$ cat src/rtl/tc_pkg.sv
// Shared definitions for the traffic sensor conditioner.
// Holds the road/sensor index map, the special-service FSM encoding, the
// default filter and congestion lengths, and two small combinational helpers.
package tc_pkg;

    localparam int ROAD_A = 0;
    localparam int ROAD_B = 1;
    localparam int ROAD_C = 2;
    localparam int ROAD_D = 3;

    localparam int NUM_ROADS        = 4;
    localparam int SENSORS_PER_ROAD = 3;
    localparam int NUM_SS           = 4;
    localparam int NUM_INPUTS       = NUM_ROADS * SENSORS_PER_ROAD + NUM_SS;
    // Special-service channels sit above the road sensors in the input vector.
    localparam int SS_BASE          = NUM_ROADS * SENSORS_PER_ROAD;

    localparam int DEB_CYCLES_DEFAULT  = 4;
    localparam int CONG_CYCLES_DEFAULT = 8;

    typedef enum logic {
        SS_IDLE = 1'b0,
        SS_REQ  = 1'b1
    } ss_state_t;

    // Number of active sensors among a road's three.
    function automatic logic [1:0] count3(input logic [2:0] v);
        return {1'b0, v[0]} + {1'b0, v[1]} + {1'b0, v[2]};
    endfunction

    // Lowest set bit of a 4-bit vector; 0 when the vector is empty.
    function automatic logic [1:0] lowest_index(input logic [3:0] v);
        logic [1:0] idx;
        idx = 2'd0;
        for (int i = 3; i >= 0; i--) begin
            if (v[i]) idx = 2'(i);
        end
        return idx;
    endfunction

endpackage

$ cat src/rtl/tc_debounce.sv
// Single-input conditioner: two-flop synchronizer followed by a debounce
// counter. The filtered value only flips after DEB_CYCLES consecutive
// synchronized samples disagree with it, so the raw-to-filtered latency is
// DEB_CYCLES+2 clock edges.
//
// Ports:
//   clock - rising-edge clock
//   clear - synchronous active-low reset
//   raw   - asynchronous raw input
//   filt  - debounced, synchronized output
module tc_debounce
    import tc_pkg::*;
#(
    parameter int DEB_CYCLES = DEB_CYCLES_DEFAULT
) (
    input  logic clock,
    input  logic clear,
    input  logic raw,
    output logic filt
);

    logic       sync1;
    logic       sync2;
    logic [3:0] cnt;

    // The counter tracks how long sync2 has disagreed with filt; reaching
    // DEB_CYCLES-1 while still disagreeing means this is the DEB_CYCLES-th
    // differing sample, so the filter flips on this edge.
    always_ff @(posedge clock) begin
        if (!clear) begin
            sync1 <= 1'b0;
            sync2 <= 1'b0;
            cnt   <= '0;
            filt  <= 1'b0;
        end else begin
            sync1 <= raw;
            sync2 <= sync1;
            if (sync2 != filt) begin
                if (cnt == 4'(DEB_CYCLES - 1)) begin
                    filt <= sync2;
                    cnt  <= '0;
                end else begin
                    cnt <= cnt + 4'd1;
                end
            end else begin
                cnt <= '0;
            end
        end
    end

endmodule

$ cat src/rtl/tc_sensor_conditioner.sv
// Front end for a four-road traffic controller. Conditions twelve vehicle
// sensors and four special-service requests, then derives per-road
// occupancy levels, latched service requests, congestion flags and a
// one-at-a-time special-service request handshake.
//
// Ports:
//   clock, clear           - clock and synchronous active-low reset
//   a1..d3                 - raw vehicle sensors, three per road
//   ss1..ss4               - raw special-service requests
//   serve[3:0]             - controller grant pulse per road
//   ss_ack                 - controller accepts presented special request
//   lvl_a..lvl_d[1:0]      - number of active filtered sensors per road
//   req[3:0]               - latched per-road service request
//   cong[3:0]              - per-road congestion flag
//   ss_req, ss_id[1:0]     - special-service request valid and its channel
module tc_sensor_conditioner
    import tc_pkg::*;
#(
    parameter int DEB_CYCLES  = DEB_CYCLES_DEFAULT,
    parameter int CONG_CYCLES = CONG_CYCLES_DEFAULT
) (
    input  logic       clock,
    input  logic       clear,
    input  logic       a1,
    input  logic       a2,
    input  logic       a3,
    input  logic       b1,
    input  logic       b2,
    input  logic       b3,
    input  logic       c1,
    input  logic       c2,
    input  logic       c3,
    input  logic       d1,
    input  logic       d2,
    input  logic       d3,
    input  logic       ss1,
    input  logic       ss2,
    input  logic       ss3,
    input  logic       ss4,
    input  logic [3:0] serve,
    input  logic       ss_ack,
    output logic [1:0] lvl_a,
    output logic [1:0] lvl_b,
    output logic [1:0] lvl_c,
    output logic [1:0] lvl_d,
    output logic [3:0] req,
    output logic [3:0] cong,
    output logic       ss_req,
    output logic [1:0] ss_id
);

    localparam logic [7:0] CONG_MAX = 8'(CONG_CYCLES);

    logic [NUM_INPUTS-1:0] raw_in;
    logic [NUM_INPUTS-1:0] filt;
    logic [1:0]            lvl [NUM_ROADS];
    logic [7:0]            cong_cnt [NUM_ROADS];

    logic [NUM_SS-1:0] ss_filt;
    logic [NUM_SS-1:0] ss_prev;
    logic [NUM_SS-1:0] ss_rise;
    logic [NUM_SS-1:0] ss_pend;
    logic [NUM_SS-1:0] ss_mask;
    logic [NUM_SS-1:0] pend_clr;
    logic [1:0]        ss_id_next;
    ss_state_t         state;
    ss_state_t         state_next;

    assign raw_in[ROAD_A*SENSORS_PER_ROAD +: SENSORS_PER_ROAD] = {a3, a2, a1};
    assign raw_in[ROAD_B*SENSORS_PER_ROAD +: SENSORS_PER_ROAD] = {b3, b2, b1};
    assign raw_in[ROAD_C*SENSORS_PER_ROAD +: SENSORS_PER_ROAD] = {c3, c2, c1};
    assign raw_in[ROAD_D*SENSORS_PER_ROAD +: SENSORS_PER_ROAD] = {d3, d2, d1};
    assign raw_in[SS_BASE +: NUM_SS]                           = {ss4, ss3, ss2, ss1};

    for (genvar gi = 0; gi < NUM_INPUTS; gi++) begin : g_deb
        tc_debounce #(
            .DEB_CYCLES(DEB_CYCLES)
        ) u_deb (
            .clock(clock),
            .clear(clear),
            .raw  (raw_in[gi]),
            .filt (filt[gi])
        );
    end

    // Road bookkeeping. req and the congestion counter look at the
    // registered level, so they trail the level by one edge; serve wins
    // over a set in the same cycle and the request re-arms next edge.
    always_ff @(posedge clock) begin
        if (!clear) begin
            req <= '0;
            for (int r = 0; r < NUM_ROADS; r++) begin
                lvl[r]      <= 2'd0;
                cong_cnt[r] <= 8'd0;
            end
        end else begin
            for (int r = 0; r < NUM_ROADS; r++) begin
                lvl[r] <= count3(filt[r*SENSORS_PER_ROAD +: SENSORS_PER_ROAD]);
                req[r] <= (req[r] | (lvl[r] != 2'd0)) & ~serve[r];
                if (lvl[r] == 2'd3) begin
                    if (cong_cnt[r] != CONG_MAX) cong_cnt[r] <= cong_cnt[r] + 8'd1;
                end else begin
                    cong_cnt[r] <= 8'd0;
                end
            end
        end
    end

    for (genvar gr = 0; gr < NUM_ROADS; gr++) begin : g_cong
        assign cong[gr] = (cong_cnt[gr] == CONG_MAX);
    end

    assign lvl_a = lvl[ROAD_A];
    assign lvl_b = lvl[ROAD_B];
    assign lvl_c = lvl[ROAD_C];
    assign lvl_d = lvl[ROAD_D];

    assign ss_filt = filt[SS_BASE +: NUM_SS];
    assign ss_rise = ss_filt & ~ss_prev;

    // A rise on the channel being granted now, or on the one currently
    // presented, is masked so it cannot queue a duplicate request.
    always_comb begin
        state_next = state;
        ss_id_next = ss_id;
        pend_clr   = '0;
        ss_mask    = '0;
        case (state)
            SS_IDLE: begin
                if (|ss_pend) begin
                    state_next = SS_REQ;
                    ss_id_next = lowest_index(ss_pend);
                    pend_clr   = 4'(1) << lowest_index(ss_pend);
                    ss_mask    = 4'(1) << lowest_index(ss_pend);
                end
            end
            SS_REQ: begin
                ss_mask = 4'(1) << ss_id;
                if (ss_ack) state_next = SS_IDLE;
            end
            default: state_next = SS_IDLE;
        endcase
    end

    always_ff @(posedge clock) begin
        if (!clear) begin
            state   <= SS_IDLE;
            ss_id   <= 2'd0;
            ss_pend <= '0;
            ss_prev <= '0;
        end else begin
            state   <= state_next;
            ss_id   <= ss_id_next;
            ss_prev <= ss_filt;
            ss_pend <= (ss_pend & ~pend_clr) | (ss_rise & ~ss_mask);
        end
    end

    assign ss_req = (state == SS_REQ);

endmodule

$ cat config.mk
export PLATFORM = ihp-sg13g2
export DESIGN_NAME = tc_sensor_conditioner
export DESIGN_NICKNAME = d
export VERILOG_FILES = /design/src/rtl/tc_pkg.sv /design/src/rtl/tc_debounce.sv /design/src/rtl/tc_sensor_conditioner.sv
export SDC_FILE = /design/constraint.sdc
export NUM_CORES = 1
export LEC_CHECK = 0
export BUFFER_PORTS_ARGS = -buffer_cell sg13g2_buf_2
export CORE_MARGIN = 25
export CORE_UTILIZATION = 45
export DETAILED_ROUTE_END_ITERATION = 8
export GPL_TIMING_DRIVEN = 0
export HOLD_SLACK_MARGIN = 0.15
export PLACE_DENSITY_LB_ADDON = 0.2
export RECOVER_POWER = 100
export SYNTH_ARGS = -nofsm -noshare
export SYNTH_HDL_FRONTEND = slang
export SYNTH_HIERARCHICAL = 1
export SYNTH_SLANG_ARGS = --single-unit
$ cat constraint.sdc
create_clock -name clock -period 2.8 [get_ports clock]
set_clock_uncertainty 0.15 [all_clocks]
set_input_delay 0.28 -clock clock [delete_from_list [all_inputs] [get_ports clock]]
set_output_delay 0.28 -clock clock [all_outputs]
set_load 0.1 [all_outputs]
==> flow_summary.json, run 1 <==
{
  "drv_cap": 0,
  "io_pins": 42,
  "setup_violations": 0,
  "post-route-period-util": 0.649,
  "ys_warn_count": 19,
  "synthMuxAreaShare": 0.0216,
  "finalHoldViolCount": 0,
  "synth-simple-area-share": 0.225,
  "vias": 4885,
  "design_area_sq_um": 17100,
  "yosysSeqAreaShare": 0.608,
  "cp.arrival_ns": 1.39,
  "use_metal4": 0,
  "synth_xor_area_frac": 0.0776,
  "dp.cells": 897,
  "rsz0062_at_grt": "no",
  "fin_crit_ns": 1.82,
  "die_h_um": 223,
  "via_per_inst": 4.93,
  "rows": 45,
  "final_nets": 1008,
  "drtPass1Iterations": 4,
  "cts_tree": "built",
  "path_clk_slew_ns": 0.02,
  "hold_buffers": 37,
  "crit_type": "flop to primary output",
  "drc": 0,
  "nWellTaps": 0,
  "dp_hpwl_mm": 12.3,
  "final_max_slew_viol_count": 0,
  "ys_top_cells_by_area": "dfrbpq_1 (61%), and2_1 (4.7%), xor2_1 (4.5%), nor2_1 (3.9%), xnor2_1 (3.2%)",
  "finalNonFillerCells": 990,
  "synth_comb_area_leader": "simple AND/OR/NAND/NOR gates",
  "p_leak_nw": 861,
  "postCtsResizedCells": 0,
  "final_core_util": 0.583,
  "filler_cell_count": 1534,
  "whs_path_depth": 1,
  "finalSetupTns_ns": 0,
  "synth_cells": 687,
  "grt_pass1_wl_mm": 28.8,
  "chipWidth_um": 223,
  "drtIter0Drc": 146,
  "synthFlopType": "dfrbpq_1",
  "clk_latency_ns": 0.37,
  "grt_max_degree": 17,
  "cts_root_buf": "buf_8",
  "place_ws_ns": 0.760,
  "antenna_found_initial": 0,
  "synth_cell_types": 31,
  "cts_setup_buffers": 0,
  "synth_compound_area_frac": 0.0406,
  "powerDensity_nw_per_um2": 342,
  "cts_made_buffers": 49,
  "status": "finished, violations left",
  "drive_gt1_frac": 0.108,
  "fmax_ghz": 0.551,
  "use_metal2": 0.124,
  "ir_worst_vdd_mv": 5.32,
  "ant_nets": 0,
  "die_area_sq_um": 49700,
  "grt_pass1_vias": 4988,
  "yosysMostFrequentCell": "dfrbpq_1",
  "avgSynthCellArea_sq_um": 19.6,
  "critPathMaxFanout": 5,
  "end_kind": "primary output",
  "synth-seq-cells": 167,
  "whs_ns": 0.158,
  "core_sq_um": 29300,
  "post_dp_cell_area_sq_um": 15100,
  "area_growth_syn_to_layout_pct": 27.0,
  "wire_per_inst_um": 17.8,
  "violations": "max-fanout violations",
  "port-buffer-count": 41,
  "drv_fanout": 1,
  "slew-limit-headroom": 0.822,
  "r2r.worst_path.cells": 3,
  "busiest_layer": "Metal2",
  "place.gp.congestion": 0.483,
  "use_metal3": 0.0788,
  "synth_commonest_cells": "dfrbpq_1 (167), nor2_1 (72), and2_1 (69), xor2_1 (42), a21oi_1 (35)",
  "start_util": 0.459,
  "track_usage": 0.0494,
  "worst_setup_path_start_kind": "flop",
  "total_power_mw": 5.85,
  "insertedDiodeCount": 0,
  "clock_path_buffers": 3,
  "worstPathRequired_ns": 2.37,
  "netlist_area_sq_um": 13500,
  "drt_wl_total_mm": 17.6,
  "synth_top_area_cell": "dfrbpq_1",
  "htreeDepth": 5,
  "gr-total-overflow": 0,
  "worst_slack_ns": 0.984,
  "min_path_type": "flop to flop",
  "synth_top_area_frac": 0.608,
  "tightest_slew_ns": 0.447,
  "clock_sinks": 167
}
-- worst paths after layout --
kind	to	from	slack [ns]
worst max-delay path	cong[2]	cong_cnt[2][1]$_SDFFCE_PP0P_	0.98
worst min-delay path	ss_prev[1]$_SDFF_PN0_	g_deb[13].u_deb/filt$_SDFFE_PN0P_	0.16
worst max register to register	cong_cnt[3][7]$_SDFFCE_PP0P_	cong_cnt[3][0]$_SDFFCE_PP0P_	1.73
worst min register to register	ss_prev[1]$_SDFF_PN0_	g_deb[13].u_deb/filt$_SDFFE_PN0P_	0.16
-- cell type report --
class                           instances  area (sq um)  share of cell area
Buffer                                 10          79.8             0.00467
Clock inverter                          7          38.1             0.00223
Multi-Input combinational cell        465          4850               0.284
Clock buffer                           49          1500              0.0880
Sequential cell                       167          8180               0.479
Tie cell                              167          1210              0.0709
Inverter                               28           152             0.00891
Timing Repair Buffer                   97          1080              0.0631
-- per-layer routing --
layer | wire (um) | part of all wire
Metal4 | 107 | 0.0061
Metal3 | 7520 | 0.43
Metal5 | 0 | 0
Metal2 | 9980 | 0.57
-- sequential cells by signal, indices dropped and copies added, names as in the netlist --
| register | flops |
|---|---|
| lvl | 8 |
| ss_prev | 4 |
| ss_pend | 4 |
| req | 4 |
| g_deb.u_deb/sync2 | 16 |
| cong_cnt | 32 |
| ss_id | 2 |
| g_deb.u_deb/filt | 16 |
| ss_req | 1 |
| g_deb.u_deb/cnt | 64 |
| g_deb.u_deb/sync1 | 16 |
-- power breakdown --
group          switching [mW]  total (mW)  internal (mW)
Combinational          0.0568       0.111         0.0543
Clock                   0.767        2.47           1.70
Sequential            0.00980        3.27           3.26
Total                   0.834        5.85           5.02
-- cells in the final DEF (no fill, tap or decap), drive strengths merged, types with 2 or more instances in the layout --
cell and instances:
mux2 16, and3 2, buf 119, nor3 32
tiehi 167, nor2 72, a21oi 35, or4 2
nand3 30, nand3b 6, nor4 5, and2 69
o21ai 19, xor2 42, dlygate4sd3 37, or3 10
a221oi 3, nand2 61, xnor2 30, dfrbpq 167
inv 35, nand4 20, nor2b 7
-- critical path, stage by stage (launching register included) --
cell and delay (ns):
dfrbpq_1 0.21, or4_1 0.23, nor4_2 0.11, nor2b_1 0.12
buf_1 0.35
-- kinds of logic (layout without fill, tap and decap cells) --
family	count (synthesis)	after routing
simple gates	319	319
buf+inv	38	191
flops	167	167
compound gates	58	58
xor+xnor	72	72
mux	16	16
other cells	17	167
(Power assumes the default switching activity.)
==> run 2: changes to the inputs <==
==> constraint.sdc (replaced) <==
create_clock -name clock -period 1.8 [get_ports clock]
set_clock_uncertainty 0.15 [all_clocks]
set_input_delay 0.18 -clock clock [delete_from_list [all_inputs] [get_ports clock]]
set_output_delay 0.18 -clock clock [all_outputs]
set_load 0.1 [all_outputs]
==> run 2 against run 1 <==
The flow still finishes with violations (max-fanout violations). Non-clock buffer count is 7 higher. Setup slack worse by 0.84 ns. Design area is 0.60% higher. Register-to-register slack worse by 1.0 ns. Critical path depth stayed put. Die area stayed put. Hold slack hardly changed. Power is 56% higher. Critical endpoint unchanged.
==> flow_summary.json, run 2 (synthesis gave the netlist of run 1 again) <==
{
  "grt_pass1_wl_mm": 29.0,
  "track_usage": 0.0498,
  "drt_wl_total_mm": 17.8,
  "grt_max_degree": 17,
  "die_area_sq_um": 49700,
  "drv_cap": 0,
  "gr-total-overflow": 0,
  "tightest_slew_ns": 0.445,
  "drtPass1Iterations": 4,
  "antenna_found_initial": 0,
  "place.gp.congestion": 0.483,
  "min_path_type": "flop to flop",
  "htreeDepth": 5,
  "vias": 4920,
  "clk_latency_ns": 0.37,
  "cts_setup_buffers": 0,
  "start_util": 0.459,
  "clock_sinks": 167,
  "drc": 0,
  "crit_type": "flop to primary output",
  "io_pins": 42,
  "ir_worst_vdd_mv": 8.28,
  "cts_root_buf": "buf_8",
  "final_cell_mix": "dfrbpq_1 (167), tiehi (167), nor2_1 (72), and2_1 (69), nand2_1 (46)",
  "hold_buffers": 44,
  "port-buffer-count": 41,
  "chipWidth_um": 223,
  "area_growth_syn_to_layout_pct": 27.8,
  "reg2reg_from": "cong_cnt[3][0]$_SDFFCE_PP0P_",
  "dp.cells": 897,
  "startpoint": "cong_cnt[2][1]$_SDFFCE_PP0P_",
  "slew-limit-headroom": 0.823,
  "largest_reg_flops": 64,
  "grt_pass1_vias": 5016,
  "finalHoldViolCount": 0,
  "worst_setup_path_start_kind": "flop",
  "end_kind": "primary output",
  "nWellTaps": 0,
  "drv_fanout": 1,
  "dp_hpwl_mm": 12.3,
  "rows": 45,
  "drive_gt1_frac": 0.110,
  "status": "finished, violations left",
  "final_nets": 1015,
  "insertedDiodeCount": 0,
  "cp.arrival_ns": 1.32,
  "place_ws_ns": -0.140,
  "violations": "max-fanout violations",
  "finalSetupTns_ns": 0,
  "finalNonFillerCells": 997,
  "postCtsResizedCells": 0,
  "clock_path_buffers": 3,
  "core_sq_um": 29300,
  "p_leak_nw": 857,
  "regMostFlops": "g_deb.u_deb/cnt",
  "cts_tree": "built",
  "post-route-period-util": 0.918,
  "min_from": "g_deb[13].u_deb/filt$_SDFFE_PN0P_",
  "worstPathRequired_ns": 1.47,
  "final_max_slew_viol_count": 0,
  "die_h_um": 223,
  "fmax_ghz": 0.605,
  "rsz0062_at_grt": "no",
  "critPathMaxFanout": 5,
  "path_clk_slew_ns": 0.02,
  "worst_slack_ns": 0.147,
  "ant_nets": 0,
  "via_per_inst": 4.93,
  "wire_per_inst_um": 17.8,
  "fin_crit_ns": 1.65,
  "powerDensity_nw_per_um2": 529,
  "setup_violations": 0,
  "cts_made_buffers": 49,
  "reg_top3": "g_deb.u_deb/cnt (64), cong_cnt (32)",
  "drtIter0Drc": 158
}
## run 2: final timing paths
check                                  to  slack (ns)  cells past startpoint
max                               cong[2]        0.15                      4
max reg2reg  cong_cnt[3][7]$_SDFFCE_PP0P_        0.72                      3
min reg2reg         ss_prev[1]$_SDFF_PN0_        0.16                      1
min                 ss_prev[1]$_SDFF_PN0_        0.16                      1
## run 2: worst max-delay path: stages (launching register included)
cell,delay (ns)
dfrbpq_1,0.21
or4_1,0.21
nor4_1,0.16
nor2b_1,0.15
buf_2,0.23
## run 2: through the flow
step | hold slack (ns) | util | total power, mW | instance area (sq um)
floorplan | 0.0881 | - | 5.20 | 14500
global placement | 0.101 | 0.509 | 5.25 | 14900
detailed placement | 0.101 | 0.514 | 5.26 | 15100
CTS | 0.162 | 0.591 | 9.17 | 17300
global route | 0.162 | 0.587 | 9.36 | 17200
finish | 0.159 | 0.587 | 9.11 | 17200
## run 2: final cells by class
type,instances,area [sq um]
Fill cell,1529,12100
Sequential cell,167,8180
Multi-Input combinational cell,465,4830
Clock buffer,49,1500
Tie cell,167,1210
Timing Repair Buffer,104,1200
Inverter,28,152
Buffer,10,79.8
Clock inverter,7,38.1
## run 2: metal layers
layer	vias to the layer above	routed length, um	global-route usage	part of all wire
Metal5	-	0	0	0
Metal4	0	112	0	0.0063
Metal3	29	7550	0.0788	0.42
Metal2	2024	10100	0.125	0.57
Metal1	2867	-	-	-
## run 2: power breakdown
group	switching, mW	total, mW	internal (mW)
combinational	0.0894	0.182	0.0926
sequential	0.0153	5.09	5.07
clock	1.19	3.84	2.65
==> run 3: changes to the inputs <==
==> constraint.sdc (replaced) <==
create_clock -name clock -period 1.7 [get_ports clock]
set_clock_uncertainty 0.15 [all_clocks]
set_input_delay 0.17 -clock clock [delete_from_list [all_inputs] [get_ports clock]]
set_output_delay 0.17 -clock clock [all_outputs]
set_load 0.1 [all_outputs]
==> run 3 against run 2 <==
The flow still finishes with violations (max-fanout violations). Critical path type unchanged. Largest power group unchanged. Hold slack worse by 0.010 ns. Flip-flop and latch count stayed put. Via count is 0.22% higher.
==> flow_summary.json, run 3 (synthesis gave the netlist of run 1 again) <==
{
  "drtIter0Drc": 138,
  "place.gp.congestion": 0.483,
  "gr-total-overflow": 0,
  "regMostFlops": "g_deb.u_deb/cnt",
  "insertedDiodeCount": 0,
  "area_growth_syn_to_layout_pct": 28.1,
  "cts_root_buf": "buf_8",
  "r2r.worst_path.cells": 3,
  "slew-limit-headroom": 0.823,
  "grt_pass1_vias": 5009,
  "port-buffer-count": 41,
  "use_metal4": 0,
  "busiest_layer": "Metal2",
  "cts_setup_buffers": 0,
  "setup_violations": 0,
  "worst_setup_path_start_kind": "flop",
  "use_metal3": 0.0787,
  "track_usage": 0.0496,
  "drive_gt1_frac": 0.112,
  "p_leak_nw": 855,
  "min_path_type": "primary input to flop",
  "core_sq_um": 29300,
  "clk_latency_ns": 0.37,
  "cts_tree": "built",
  "final_core_util": 0.588,
  "drt_wl_total_mm": 17.7,
  "cts_made_buffers": 49,
  "ant_nets": 0,
  "cp.arrival_ns": 1.27,
  "rows": 45,
  "worstPathRequired_ns": 1.38,
  "grt_max_degree": 17,
  "drv_fanout": 1,
  "total_power_mw": 9.64,
  "hold_buffers": 45,
  "worst_slack_ns": 0.113,
  "rsz0062_at_grt": "no",
  "io_pins": 42,
  "drtPass1Iterations": 4,
  "start_util": 0.459,
  "use_metal2": 0.125,
  "critPathMaxFanout": 5,
  "dp_hpwl_mm": 12.3,
  "fin_crit_ns": 1.59,
  "violations": "max-fanout violations",
  "final_max_slew_viol_count": 0,
  "largest_reg_flops": 64,
  "whs_path_depth": 5,
  "ir_worst_vdd_mv": 8.75,
  "end_kind": "primary output",
  "final_cell_mix": "dfrbpq_1 (167), tiehi (167), nor2_1 (72), and2_1 (69), nand2_1 (46)",
  "tightest_slew_ns": 0.445,
  "final_nets": 1016,
  "die_h_um": 223,
  "clock_sinks": 167,
  "wire_per_inst_um": 17.7,
  "crit_type": "flop to primary output",
  "drv_cap": 0,
  "status": "finished, violations left",
  "clock_path_buffers": 3,
  "nWellTaps": 0,
  "finalHoldViolCount": 0,
  "via_per_inst": 4.94,
  "place_ws_ns": -0.230,
  "path_clk_slew_ns": 0.03,
  "postCtsResizedCells": 0,
  "die_area_sq_um": 49700,
  "chipWidth_um": 223,
  "post-route-period-util": 0.933,
  "vias": 4931,
  "htreeDepth": 5,
  "antenna_found_initial": 0,
  "reg_top3": "g_deb.u_deb/cnt (64), cong_cnt (32)",
  "grt_pass1_wl_mm": 29.0,
  "fmax_ghz": 0.630,
  "powerDensity_nw_per_um2": 559,
  "drc": 0
}
## run 3: layout make-up
type	instances	area [sq um]
plain buffers	10	79.8
clock buffers	49	1500
clock inverters	7	38.1
fillers	1526	12100
inverters	28	152
multi-input cells	465	4850
flip-flops and latches	167	8180
tie cells	167	1210
repair buffers	105	1220
## run 3: report_power, final
group / internal, mW / switching, mW
registers: 5.37 / 0.0161
clock network: 2.80 / 1.26
logic: 0.0989 / 0.0943
## run 3: path summary, 6_finish.rpt
kind                                startpoint                              end  slack (ns)
max               cong_cnt[2][1]$_SDFFCE_PP0P_                          cong[2]        0.11
min                                      clear  g_deb[8].u_deb/sync1$_SDFF_PN0_        0.15
max reg2reg    g_deb[2].u_deb/sync1$_SDFF_PN0_  g_deb[2].u_deb/sync2$_SDFF_PN0_        0.46
min reg2reg  g_deb[13].u_deb/filt$_SDFFE_PN0P_            ss_prev[1]$_SDFF_PN0_        0.16
## run 3: layer usage
| layer | routed length (um) | part of all wire | vias to the layer above |
|---|---|---|---|
| Metal5 | 0 | 0 | - |
| Metal4 | 107 | 0.0060 | 0 |
| Metal3 | 7560 | 0.43 | 25 |
| Metal2 | 10000 | 0.57 | 2039 |
| Metal1 | - | - | 2867 |
## run 3: worst max-delay path, stage by stage (launching register included)
cell and delay (ns):
dfrbpq_1 0.21, or4_1 0.23, nor4_2 0.11, nor2b_1 0.13
buf_2 0.23
## run 3: stage by stage
| step | hold slack, ns | instance area [sq um] | instances | setup TNS, ns |
|---|---|---|---|---|
| after floorplan | 0.0781 | 14500 | 837 | 0 |
| after global placement | 0.101 | 14900 | 878 | -6.21 |
| after detailed placement | 0.101 | 15100 | 897 | -4.74 |
| after CTS | 0.152 | 17300 | 998 | 0 |
| after global routing | 0.152 | 17200 | 998 | 0 |
| final | 0.148 | 17200 | 998 | 0 |
